[src/rtl/uart_tx_arbiter_pkg.sv]
// Shared definitions for the UART transmit arbiter: parity codes, FSM states,
// frame length and baud divisor helpers.
package uart_tx_arbiter_pkg;

    localparam logic [1:0]  PAR_NONE   = 2'b00;
    localparam int unsigned FRAME_BITS = 10;

    typedef enum logic [1:0] {
        ST_IDLE = 2'd0,
        ST_LOAD = 2'd1,
        ST_SEND = 2'd2,
        ST_GAP  = 2'd3
    } state_e;

    // Start + 8 data + stop, plus one parity bit when parity is enabled.
    function automatic int unsigned frame_bits(input logic [1:0] par);
        return FRAME_BITS + ((par != PAR_NONE) ? 32'd1 : 32'd0);
    endfunction

    function automatic int unsigned baud_div(input int unsigned base_div, input logic [2:0] code);
        return base_div << code;
    endfunction

endpackage

[src/rtl/uart_tx_arbiter_rr_arbiter.sv]
// Combinational round-robin picker: first set request at or above rr_ptr, wrapping.
module uart_tx_arbiter_rr_arbiter #(
    parameter int unsigned NUM_REQ = 4,
    parameter int unsigned IDX_W   = 2
) (
    input  logic [NUM_REQ-1:0] req,
    input  logic [IDX_W-1:0]   rr_ptr,
    output logic [NUM_REQ-1:0] grant,
    output logic [IDX_W-1:0]   grant_idx,
    output logic               grant_valid
);

    always_comb begin
        logic [IDX_W-1:0] idx;
        grant       = '0;
        grant_idx   = '0;
        grant_valid = 1'b0;
        idx         = '0;
        for (int unsigned i = 0; i < NUM_REQ; i++) begin
            idx = IDX_W'((32'(rr_ptr) + i) % NUM_REQ);
            if (!grant_valid && req[idx]) begin
                grant_valid = 1'b1;
                grant_idx   = idx;
                grant[idx]  = 1'b1;
            end
        end
    end

endmodule

[src/rtl/uart_tx_arbiter.sv]
// Shares one UART transmitter among NUM_REQ byte requesters; times each frame
// internally since the transmitter has no busy/done indication.
module uart_tx_arbiter
    import uart_tx_arbiter_pkg::*;
#(
    parameter int unsigned NUM_REQ  = 4,
    parameter int unsigned BASE_DIV = 16,
    parameter int unsigned GAP_BITS = 1
) (
    input  logic                       clk,
    input  logic                       reset,
    input  logic [NUM_REQ-1:0]         req,
    input  logic [8*NUM_REQ-1:0]       req_data,
    output logic [NUM_REQ-1:0]         ack,
    input  logic [2:0]                 baud_rate,
    input  logic [1:0]                 parity,
    output logic [7:0]                 tx_data,
    output logic                       tx_activate,
    output logic [2:0]                 tx_baud_rate,
    output logic [1:0]                 tx_parity,
    output logic                       busy,
    output logic [$clog2(NUM_REQ)-1:0] grant_id
);

    localparam int unsigned IDX_W = $clog2(NUM_REQ);
    localparam int unsigned DIV_W = $clog2(BASE_DIV) + 8;
    localparam int unsigned CNT_W = 8;

    state_e             state_q, state_d;
    logic [NUM_REQ-1:0] ack_q, ack_d;
    logic               tx_activate_q, tx_activate_d;
    logic               busy_q, busy_d;
    logic [7:0]         tx_data_q, tx_data_d;
    logic [2:0]         tx_baud_rate_q, tx_baud_rate_d;
    logic [1:0]         tx_parity_q, tx_parity_d;
    logic [IDX_W-1:0]   grant_id_q, grant_id_d;
    logic [IDX_W-1:0]   rr_ptr_q, rr_ptr_d;
    logic [CNT_W-1:0]   bit_cnt_q, bit_cnt_d;
    logic [DIV_W-1:0]   div_cnt_q, div_cnt_d;

    logic [NUM_REQ-1:0] gnt_onehot;
    logic [IDX_W-1:0]   gnt_idx;
    logic               gnt_valid;
    logic [7:0]         gnt_byte;
    logic [DIV_W-1:0]   reload_div;
    logic               frame_done;

    uart_tx_arbiter_rr_arbiter #(
        .NUM_REQ (NUM_REQ),
        .IDX_W   (IDX_W)
    ) u_rr_arbiter (
        .req         (req),
        .rr_ptr      (rr_ptr_q),
        .grant       (gnt_onehot),
        .grant_idx   (gnt_idx),
        .grant_valid (gnt_valid)
    );

    // Byte of the requester selected this cycle.
    always_comb begin
        gnt_byte = '0;
        for (int unsigned i = 0; i < NUM_REQ; i++) begin
            if (gnt_idx == IDX_W'(i)) gnt_byte = req_data[8*i +: 8];
        end
    end

    assign reload_div = DIV_W'(baud_div(BASE_DIV, tx_baud_rate_q) - 32'd1);

    // The transmitter starts its frame on the cycle after it sees tx_activate,
    // so bit timing is held during the activate cycle.
    always_comb begin
        state_d        = state_q;
        ack_d          = '0;
        tx_activate_d  = 1'b0;
        busy_d         = busy_q;
        tx_data_d      = tx_data_q;
        tx_baud_rate_d = tx_baud_rate_q;
        tx_parity_d    = tx_parity_q;
        grant_id_d     = grant_id_q;
        rr_ptr_d       = rr_ptr_q;
        bit_cnt_d      = bit_cnt_q;
        div_cnt_d      = div_cnt_q;
        frame_done     = 1'b0;

        unique case (state_q)
            ST_IDLE: begin
                if (gnt_valid) begin
                    tx_data_d      = gnt_byte;
                    tx_baud_rate_d = baud_rate;
                    tx_parity_d    = parity;
                    grant_id_d     = gnt_idx;
                    ack_d          = gnt_onehot;
                    busy_d         = 1'b1;
                    state_d        = ST_LOAD;
                end
            end
            ST_LOAD: begin
                tx_activate_d = 1'b1;
                bit_cnt_d     = CNT_W'(frame_bits(tx_parity_q));
                div_cnt_d     = reload_div;
                state_d       = ST_SEND;
            end
            ST_SEND, ST_GAP: begin
                if (!tx_activate_q) begin
                    if (div_cnt_q != '0) begin
                        div_cnt_d = div_cnt_q - DIV_W'(1);
                    end else begin
                        div_cnt_d = reload_div;
                        if (bit_cnt_q > CNT_W'(1)) begin
                            bit_cnt_d = bit_cnt_q - CNT_W'(1);
                        end else if (state_q == ST_SEND && GAP_BITS != 0) begin
                            bit_cnt_d = CNT_W'(GAP_BITS);
                            state_d   = ST_GAP;
                        end else begin
                            frame_done = 1'b1;
                        end
                    end
                end
            end
        endcase

        // Last granted requester drops to lowest priority for the next round.
        if (frame_done) begin
            busy_d   = 1'b0;
            rr_ptr_d = (grant_id_q == IDX_W'(NUM_REQ - 1)) ? '0 : grant_id_q + IDX_W'(1);
            state_d  = ST_IDLE;
        end
    end

    always_ff @(posedge clk or posedge reset) begin
        if (reset) begin
            state_q        <= ST_IDLE;
            ack_q          <= '0;
            tx_activate_q  <= 1'b0;
            busy_q         <= 1'b0;
            tx_data_q      <= '0;
            tx_baud_rate_q <= '0;
            tx_parity_q    <= '0;
            grant_id_q     <= '0;
            rr_ptr_q       <= '0;
            bit_cnt_q      <= '0;
            div_cnt_q      <= '0;
        end else begin
            state_q        <= state_d;
            ack_q          <= ack_d;
            tx_activate_q  <= tx_activate_d;
            busy_q         <= busy_d;
            tx_data_q      <= tx_data_d;
            tx_baud_rate_q <= tx_baud_rate_d;
            tx_parity_q    <= tx_parity_d;
            grant_id_q     <= grant_id_d;
            rr_ptr_q       <= rr_ptr_d;
            bit_cnt_q      <= bit_cnt_d;
            div_cnt_q      <= div_cnt_d;
        end
    end

    assign ack          = ack_q;
    assign tx_activate  = tx_activate_q;
    assign busy         = busy_q;
    assign tx_data      = tx_data_q;
    assign tx_baud_rate = tx_baud_rate_q;
    assign tx_parity    = tx_parity_q;
    assign grant_id     = grant_id_q;

endmodule
[config.mk]
export PLATFORM = ihp-sg13g2
export DESIGN_NAME = uart_tx_arbiter
export DESIGN_NICKNAME = d
export VERILOG_FILES = /design/src/rtl/uart_tx_arbiter_pkg.sv /design/src/rtl/uart_tx_arbiter_rr_arbiter.sv /design/src/rtl/uart_tx_arbiter.sv
export SDC_FILE = /design/constraint.sdc
export NUM_CORES = 1
export LEC_CHECK = 0
export BUFFER_PORTS_ARGS = -buffer_cell sg13g2_buf_2
export CORE_MARGIN = 20
export CORE_UTILIZATION = 27
export CTS_BUF_LIST = sg13g2_buf_8
export CTS_CLUSTER_SIZE = 4
export DETAILED_ROUTE_END_ITERATION = 10
export PLACE_DENSITY = 0.47
export SLEW_MARGIN = 0
export SYNTH_ARGS = -nofsm -noshare
export SYNTH_HDL_FRONTEND = slang
export SYNTH_HIERARCHICAL = 1
export SYNTH_SLANG_ARGS = --single-unit
[constraint.sdc]
create_clock -name clk -period 2.9 [get_ports clk]
set_input_delay 0.58 -clock clk [delete_from_list [all_inputs] [get_ports clk]]
set_output_delay 0.58 -clock clk [all_outputs]
set_load 0.02 [all_outputs]
==> out/metrics.yaml, run 1 <==
hold_path:
  hold_depth: 2
  hp-class: "register to register"
  worstHoldEndpoint: "bit_cnt_q[7]$_DFFE_PP0P_"
  min-delay-start: "bit_cnt_q[7]$_DFFE_PP0P_"
floorplanning:
  die_area_um2: 28600
  area_of_the_core_um2: 16000
  dieWidth_um: 169
  ios: 64
  starting_density_of_the_core: 0.281
  height_of_the_chip_um: 169
  nWellTaps: 0
  rows: 33
finish:
  antenna_diode_count: 0
  layout_area_growth_over_synthesis_pct: 18.6
  n_fill_cell: 1051
  layout.cells.most_common_list: "63 x sg13g2_buf_2, 45 x sg13g2_dfrbpq_1, 29 x sg13g2_a21oi_1, 18 x sg13g2_inv_1"
  final_cells: 335
  register_area_um2: 2200
  layout_commonest_cell: "sg13g2_buf_2"
  area_of_the_multi_input_gates_um2: 2120
  finish.net_count: 377
  fraction_of_final_layout_cells_with_drive_strength_greater_than_1: 0.245
  post-route-util: 0.333
run:
  maxCapViolCount: 0
worst_setup_path:
  largest_fanout_on_the_critical_path: 8
  rrSetupSlack_ns: 1.33
  path_class: "input pin to register"
  setup.worst_path.start_class: "input pin"
  worstPathRequired_ns: 2.95
  worst_r2r_startpoint: "rr_ptr_q[1]$_DFFE_PP0P_"
  worst_r2r_path_depth: 6
  regToRegEndpoint: "tx_data[5]$_DFFE_PP0P_"
  worst_ep_arrival_ns: 1.79
  crit_path_end_kind: "register"
routing:
  routed_wirelength_um: 9160
  detail_route.wl_per_cell_um: 27.3
  dr.pass1.iters: 4
  final_antenna_net_count: 0
  number_of_vias_after_detailed_routing: 2102
  viasPerCell: 6.27
  drt_first_iter_violations: 103
  drc_errors: 0
synth:
  postSynthNetCount: 295
  synth_top_flop_cell: "sg13g2_dfrbpq_1"
  total_of_warnings_raised_by_yosys: 4
  post_synthesis_cells: 252
  post_synth_and_or_nand_nor_area_fraction: 0.193
  yosysSeqAreaShare: 0.490
  combinational_family_with_the_most_area_after_synthesis: "simple AND/OR/NAND/NOR gates"
  synthesis.area_per_instance_um2: 17.9
  yosysUniqueCellTypes: 36
  synth.ff_latch_count: 45
  compound_gate_portion_of_the_synthesized_area: 0.144
  synthesis.area_um2: 4500
  yosys.area_share.xor_xnor: 0.00645
  yosys-mux-area-fraction: 0.128
grt:
  grt_first_pass_wirelength_um: 14300
  antenna_found_initial: 0
  grt_max_degree: 9
  global_route.usage.total: 0.0449
  number_of_global_route_vias_before_repair: 2305
  global_route.overflow_total: 0
placement:
  numPlacedInstances: 323
  dp_hpwl_um: 7440
  gp_congestion: 0.610
  port_buffers: 63
cts:
  cts_setup_buffers: 0
  htree_levels: 3
  sinks_on_the_clock_net: 45
  worst_skew_pair.late_latency_ns: 0.17
  cts_buf_count: 9
  ctsLongestPathBuffers: 2
  cts-resized-gates: 0
  cts_hold_buffers: 0
  buffer_type_at_the_clock_tree_root: "sg13g2_buf_8"
  clkTransAtPathRegs_ns: 0.03
  cts_tree: "built"
sta:
  finalCriticalPeriod_ns: 1.74
  timing.max_slew.rel_slack: 0.865
  layout_worst_path_cycle_share: 0.599
  clock_skew_ns: 0.00430
  worst-slew-pin-transition_ns: 0.339
  setup_violations: 0
  number_of_failing_hold_endpoints_at_the_final_stage: 0
  totalNegativeSetupSlack_ns: 0
  rsz0062_at_grt: "no"
  fin_hold_ws_ns: 0.277
  max_fanout_violation_count: 0
  maxClockFrequency_mhz: 575
  final_max_slew_viol_count: 0
pwr:
  leakage_nw: 694
  power-per-cell-area_nw_per_um2: 311
  max-vdd-ir-drop_uv: 2880
  report.power.total_mw: 1.66
outcome:
  status: "completed"
==> report_power, final <==
part | internal, mW | switching, mW
Sequential | 0.975 | 0.0717
Combinational | 0.121 | 0.105
Clock | 0.231 | 0.156
==> flip-flops by register name (all words and copies together) (netlist names) <==
signal	count
state_q	2
grant_id	2
tx_data	8
tx_parity	2
div_cnt_q	12
tx_baud_rate	3
ack	4
rr_ptr_q	2
busy	1
bit_cnt_q	8
tx_activate	1
==> kinds of logic (layout without fill, tap and decap cells) <==
family | Yosys count | in the layout
buf+inv | 25 | 108
simple gates | 93 | 93
xor+xnor | 2 | 2
compound gates | 64 | 64
mux | 23 | 23
flops | 45 | 45
==> Yosys cell counts (all sizes together), types with 6 or more instances <==
cell | count | share of area
dfrbpq | 45 | 0.49
a21oi | 29 | 0.058
nor2 | 17 | 0.027
o21ai | 17 | 0.034
inv | 16 | 0.020
nand2 | 16 | 0.027
mux2 | 15 | 0.060
and2 | 10 | 0.020
nand2b | 10 | 0.020
buf | 9 | 0.019
nor3 | 9 | 0.020
mux4 | 8 | 0.068
nand3 | 8 | 0.016
a21o | 7 | 0.020
a221oi | 6 | 0.019
==> metal layers <==
metal	GRT usage	wire length, um	vias up
Metal1	-	-	1117
Metal2	0.0940	4270	955
Metal3	0.0859	4780	28
Metal4	0.000160	101	2
Metal5	0	6	-
==> stage by stage <==
stage | cell area (um^2) | setup WS (ns)
after detailed placement | 5110 | 0.983
final | 5340 | 1.16
after CTS | 5340 | 1.18
after global placement | 5110 | 1.03
after floorplan | 4500 | 1.25
after global routing | 5340 | 1.10
==> critical path, cell delays in order <==
cell and delay [ns]:
sg13g2_buf_2 0.07, sg13g2_inv_2 0.05, sg13g2_a21o_1 0.11, sg13g2_a221oi_1 0.21
sg13g2_buf_1 0.34, sg13g2_mux4_1 0.31, sg13g2_mux2_1 0.11
==> final cells by class <==
| type | instances | area share |
|---|---|---|
| flip-flops and latches | 45 | 0.413 |
| multi-input cells | 182 | 0.398 |
| repair buffers | 80 | 0.130 |
| clock buffers | 9 | 0.0398 |
| inverters | 16 | 0.0166 |
| clock inverters | 3 | 0.00306 |
==> how the worst max path moves through the flow <==
stage | depth (start not counted) | slack (ns) | to | start
detailed placement | 7 | 0.98 | tx_data[5]$_DFFE_PP0P_ | req[1]
CTS | 7 | 1.18 | tx_data[5]$_DFFE_PP0P_ | req[1]
floorplan | 6 | 1.25 | tx_data[0]$_DFFE_PP0P_ | req[1]
global placement | 7 | 1.03 | tx_data[1]$_DFFE_PP0P_ | req[1]
global route | 7 | 1.10 | tx_data[5]$_DFFE_PP0P_ | req[1]
finish | 7 | 1.16 | tx_data[5]$_DFFE_PP0P_ | req[1]
No activity file was read; power rests on OpenSTA's default activity.
==> inputs of run 2 (changes only) <==
- clock period: 2.9 -> 1.7 ns (I/O delays scaled with it)
==> out/metrics.yaml, run 2 (same netlist as run 1, synthesis figures left out) <==
routing:
  drc_errors: 0  # unchanged
  detail_route.wl_per_cell_um: 27.3  # -0.12%
  viasPerCell: 6.21  # -1.0%
  routed_wirelength_um: 9200  # +0.48%
  metal2_length_um: 4360  # +2.2%
  detailroute.wirelength.metal3_um: 4710  # -1.6%
  wl_metal4_um: 136  # +35%
  final_antenna_net_count: 0  # unchanged
  dr.pass1.iters: 4  # unchanged
  drt_first_iter_violations: 110  # +6.8%
  number_of_vias_after_detailed_routing: 2093  # -0.43%
floorplanning:
  area_of_the_core_um2: 16000  # unchanged
  die_area_um2: 28600  # unchanged
  rows: 33  # unchanged
  starting_density_of_the_core: 0.281  # unchanged
  ios: 64  # unchanged
  dieWidth_um: 169  # unchanged
  height_of_the_chip_um: 169  # unchanged
  nWellTaps: 0  # unchanged
pwr:
  report.power.total_mw: 2.84  # +71%
  max-vdd-ir-drop_uv: 3670  # +27%
  leakage_nw: 690  # -0.54%
  power-per-cell-area_nw_per_um2: 530  # +70%
finish:
  post-route-util: 0.334  # +0.00147
  fraction_of_final_layout_cells_with_drive_strength_greater_than_1: 0.258  # +0.0134
  layout_commonest_cell: "sg13g2_buf_2"
  area_of_the_multi_input_gates_um2: 2120  # unchanged
  register_area_um2: 2200  # unchanged
  layout_area_growth_over_synthesis_pct: 19.1
  number_of_flip_flops_in_the_largest_register: 12  # unchanged
  layout.cells.most_common_list: "68 x sg13g2_buf_2, 45 x sg13g2_dfrbpq_1, 29 x sg13g2_a21oi_1, 18 x sg13g2_inv_1"
  antenna_diode_count: 0  # unchanged
  n_fill_cell: 1069  # +1.7%
  finish.net_count: 379  # +0.53%
  most_flop_heavy_register: "div_cnt_q"
grt:
  grt_max_degree: 9  # unchanged
  number_of_global_route_vias_before_repair: 2295  # -0.43%
  global_route.usage.total: 0.0460  # +0.00108
  global_route.overflow_total: 0  # unchanged
  antenna_found_initial: 0  # unchanged
  grt_first_pass_wirelength_um: 14800  # +3.0%
sta:
  timing.max_slew.rel_slack: 0.885  # +0.0208
  worst-slew-pin-transition_ns: 0.287  # -0.0520 ns
  setup_slack_ns: 0.355  # -0.807 ns
  layout_worst_path_cycle_share: 0.791
  rsz0062_at_grt: "no"
  finalCriticalPeriod_ns: 1.34
  max_fanout_violation_count: 0  # unchanged
  setup_violations: 0  # unchanged
  totalNegativeSetupSlack_ns: 0  # unchanged
  final_max_slew_viol_count: 0  # unchanged
  maxClockFrequency_mhz: 744
  fin_hold_ws_ns: 0.276  # -0.00128 ns
  clock_skew_ns: 0.00305  # -0.00125 ns
  number_of_failing_hold_endpoints_at_the_final_stage: 0  # unchanged
worst_setup_path:
  largest_fanout_on_the_critical_path: 8  # unchanged
  worst_ep_arrival_ns: 1.40  # -0.39 ns
  path_class: "register to register"
  rrSetupSlack_ns: 0.36  # -0.97 ns
  setup.worst_path.start_class: "register"
  worstPathRequired_ns: 1.76  # -1.19 ns
  crit_path_end_kind: "register"
hold_path:
  hp-class: "register to register"
cts:
  htree_levels: 3  # unchanged
  worst_skew_pair.late_latency_ns: 0.17  # about the same
  cts_hold_buffers: 0  # unchanged
  cts_buf_count: 9  # unchanged
  buffer_type_at_the_clock_tree_root: "sg13g2_buf_8"
  sinks_on_the_clock_net: 45  # unchanged
  clkTransAtPathRegs_ns: 0.03  # about the same
  ctsLongestPathBuffers: 2  # unchanged
  cts_setup_buffers: 0  # unchanged
  cts-resized-gates: 0  # unchanged
  cts_tree: "built"
placement:
  dp_worst_slack_ns: 0.261  # -0.723 ns
  port_buffers: 63  # unchanged
  gp_congestion: 0.612  # +0.41%
  dp_hpwl_um: 7400  # -0.49%
outcome:
  status: "completed"
run:
  maxCapViolCount: 0  # unchanged
==> run 2: changes by cell type in the layout (fill, tap and decap cells not counted), sizes merged <==
cell / previous run / this run
buf: 89 / 91
==> run 2: stage by stage <==
step,cells,cell area (um^2)
2_1_floorplan,252,4500
3_3_place_gp,325,5130
3_5_place_dp,325,5130
4_1_cts,337,5360
5_1_grt,337,5360
6_report,337,5360
==> run 2: layout make-up <==
type | instances | area share
sequential | 45 | 0.411
multi-input combinational | 182 | 0.396
clock inverter | 3 | 0.00304
clock buffer | 9 | 0.0396
timing repair buffer | 82 | 0.134
inverter | 16 | 0.0166
==> run 2: metal layers <==
metal,GRT usage,part of all wire,vias to the layer above
Metal5,0,0,-
Metal4,0.000640,0.015,0
Metal3,0.0819,0.51,30
Metal2,0.104,0.47,939
Metal1,-,-,1124
==> run 2: report_power, final <==
part           switching, mW  internal, mW
Combinational          0.183         0.209
Sequential             0.124          1.66
Clock                  0.266         0.394
==> run 2: worst max-delay path, cell delays in order, from the launching register on <==
cell and delay (ns):
sg13g2_dfrbpq_1 0.18, sg13g2_buf_1 0.15, sg13g2_nand2b_1 0.12, sg13g2_o21ai_1 0.06, sg13g2_a221oi_1 0.12, sg13g2_buf_2 0.21
sg13g2_buf_1 0.14, sg13g2_mux4_1 0.14, sg13g2_mux2_1 0.11
==> run 2: path summary, 6_finish.rpt <==
path                                                from                        to  cells after the start
worst max-delay path             rr_ptr_q[0]$_DFFE_PP0P_    tx_data[3]$_DFFE_PP0P_                      8
worst min-delay path            bit_cnt_q[7]$_DFFE_PP0P_  bit_cnt_q[7]$_DFFE_PP0P_                      2
worst max register to register   rr_ptr_q[0]$_DFFE_PP0P_    tx_data[3]$_DFFE_PP0P_                      8
worst min register to register  bit_cnt_q[7]$_DFFE_PP0P_  bit_cnt_q[7]$_DFFE_PP0P_                      2
max in group asynchronous                          reset  bit_cnt_q[1]$_DFFE_PP0P_                      4
min in group asynchronous                          reset    tx_data[2]$_DFFE_PP0P_                      2
==> inputs of run 3 (changes only) <==
- clock period: 1.7 -> 1.3 ns (I/O delays scaled with it)
==> out/metrics.yaml, run 3 (same netlist as run 1, synthesis figures left out) <==
sta:
  worst-slew-pin-transition_ns: 0.222  # -0.0651 ns
  setup_violations: 0  # unchanged
  maxClockFrequency_mhz: 829  # +11%
  clock_skew_ns: 0.00211  # -0.000943 ns
  fin_hold_ws_ns: 0.248  # -0.0282 ns
  layout_worst_path_cycle_share: 0.928  # +0.137
  timing.max_slew.rel_slack: 0.911  # +0.0260
  totalNegativeSetupSlack_ns: 0  # unchanged
  setup_slack_ns: 0.0937  # -0.261 ns
  number_of_failing_hold_endpoints_at_the_final_stage: 0  # unchanged
  finalCriticalPeriod_ns: 1.21  # -0.139 ns
  max_fanout_violation_count: 0  # unchanged
  rsz0062_at_grt: "no"
  final_max_slew_viol_count: 0  # unchanged
worst_setup_path:
  worstPathRequired_ns: 1.34  # -0.42 ns
  worst_r2r_startpoint: "bit_cnt_q[2]$_DFFE_PP0P_"
  path_class: "register to register"
  worstSetupStartpoint: "bit_cnt_q[2]$_DFFE_PP0P_"
  worst_r2r_path_depth: 6  # -2
  largest_fanout_on_the_critical_path: 5  # -3
  termination_of_the_worst_setup_path: "bit_cnt_q[6]$_DFFE_PP0P_"
  rrSetupSlack_ns: 0.09  # -0.26 ns
  crit_path_end_kind: "register"
  setup.worst_path.start_class: "register"
  worst_ep_arrival_ns: 1.24  # -0.16 ns
  regToRegEndpoint: "bit_cnt_q[6]$_DFFE_PP0P_"
finish:
  layout_commonest_cell: "sg13g2_buf_2"
  number_of_flip_flops_in_the_largest_register: 12  # unchanged
  fraction_of_final_layout_cells_with_drive_strength_greater_than_1: 0.267  # +0.00851
  layout_area_growth_over_synthesis_pct: 25.0
  post-route-util: 0.351  # +0.0164
  most_flop_heavy_register: "div_cnt_q"
  antenna_diode_count: 0  # unchanged
  finish.net_count: 402  # +6.1%
  layout.cells.most_common_list: "68 x sg13g2_buf_2, 43 x sg13g2_dfrbpq_1, 31 x sg13g2_buf_1, 29 x sg13g2_a21oi_1, 18 x sg13g2_inv_1"
grt:
  global_route.usage.total: 0.0456  # -0.000417
  antenna_found_initial: 0  # unchanged
  global_route.overflow_total: 0  # unchanged
  grt_max_degree: 9  # unchanged
  number_of_global_route_vias_before_repair: 2341  # +2.0%
  grt_first_pass_wirelength_um: 14600  # -1.5%
routing:
  metal2_length_um: 4450  # +2.0%
  number_of_vias_after_detailed_routing: 2135  # +2.0%
  drc_errors: 0  # unchanged
  detailroute.wirelength.metal3_um: 4910  # +4.2%
  detail_route.wl_per_cell_um: 26.1  # -4.4%
  final_antenna_net_count: 0  # unchanged
  dr.pass1.iters: 4  # unchanged
  routed_wirelength_um: 9400  # +2.2%
  viasPerCell: 5.93  # -4.5%
  wl_metal4_um: 47  # -65%
  drt_first_iter_violations: 113  # +2.7%
cts:
  htree_levels: 3  # unchanged
  ctsLongestPathBuffers: 2  # unchanged
  cts_buf_count: 9  # unchanged
  cts_tree: "built"
  clkTransAtPathRegs_ns: 0.03  # about the same
  worst_skew_pair.late_latency_ns: 0.17  # about the same
  sinks_on_the_clock_net: 45  # unchanged
  buffer_type_at_the_clock_tree_root: "sg13g2_buf_8"
floorplanning:
  nWellTaps: 0  # unchanged
  ios: 64  # unchanged
  dieWidth_um: 169  # unchanged
  starting_density_of_the_core: 0.281  # unchanged
  rows: 33  # unchanged
  die_area_um2: 28600  # unchanged
  height_of_the_chip_um: 169  # unchanged
  area_of_the_core_um2: 16000  # unchanged
pwr:
  power-per-cell-area_nw_per_um2: 668  # +26%
  leakage_nw: 679  # -1.6%
  max-vdd-ir-drop_uv: 4370  # +19%
placement:
  dp_hpwl_um: 7560  # +2.1%
  port_buffers: 63  # unchanged
  gp_congestion: 0.608  # -0.62%
  dp_worst_slack_ns: -0.00877  # -0.269 ns
outcome:
  status: "completed"
hold_path:
  hold_depth: 3  # +1
  hp-class: "input pin to register"
run:
  maxCapViolCount: 0  # unchanged
-- run 3: cell types whose count changed in the layout (fill, tap and decap cells not counted) --
cell             previous run  this run
sg13g2_buf_1               14        31
sg13g2_buf_4                0         1
sg13g2_buf_8                9        14
sg13g2_dfrbpq_1            45        43
sg13g2_dfrbpq_2             0         2
sg13g2_nor2_1              17        16
sg13g2_nor2_2               0         1
-- run 3: critical path, cell delays in order (launching register included) --
cell             delay (ns)
sg13g2_dfrbpq_1        0.20
sg13g2_nor4_1          0.24
sg13g2_nand3_1         0.24
sg13g2_nand3_1         0.14
sg13g2_nand2_2         0.08
sg13g2_buf_2           0.10
sg13g2_a22oi_1         0.08
-- run 3: layout make-up --
cell class                 instances  area [um^2]
sequential                        45         2210
clock buffer                       9          212
inverter                          16         88.9
clock inverter                     3         16.3
timing repair buffer             105          974
fill                            1057        10400
multi-input combinational        182         2130
-- run 3: routing by layer --
layer	vias to the layer above	GRT usage	part of all wire
Metal2	945	0.0964	0.47
Metal3	12	0.0865	0.52
Metal5	-	0	0
Metal4	0	0	0.0050
Metal1	1178	-	-
-- run 3: stage by stage --
stage	instances	power, mW	instance area (um^2)
finish	360	3.76	5630
global route	360	3.92	5630
CTS	356	3.80	5590
detailed placement	344	2.92	5360
global placement	344	2.92	5360
floorplan	252	2.65	4500
-- run 3: how the worst min path moves through the flow --
stage,slack [ns],endpoint,startpoint
finish,0.25,tx_baud_rate[1]$_DFFE_PP0P_,baud_rate[1]
floorplan,0.26,bit_cnt_q[7]$_DFFE_PP0P_,bit_cnt_q[7]$_DFFE_PP0P_
global placement,0.28,bit_cnt_q[7]$_DFFE_PP0P_,bit_cnt_q[7]$_DFFE_PP0P_
CTS,0.23,tx_baud_rate[1]$_DFFE_PP0P_,baud_rate[1]
detailed placement,0.28,bit_cnt_q[7]$_DFFE_PP0P_,bit_cnt_q[7]$_DFFE_PP0P_
global route,0.26,tx_baud_rate[1]$_DFFE_PP0P_,baud_rate[1]
-- run 3: what timing repair did --
| action | CTS | global route |
|---|---|---|
| hold buffers | 0 | 0 |
| setup endpoints to repair | 0 | 9 |
| resized for setup | 0 | 4 |
| setup buffers | 0 | 4 |
-- run 3: power breakdown --
| part | internal, mW | total, mW | switching (mW) |
|---|---|---|---|
| sequential | 2.18 | 2.30 | 0.122 |
| combinational | 0.312 | 0.601 | 0.289 |
| clock | 0.515 | 0.860 | 0.344 |
| total | 3.00 | 3.76 | 0.755 |
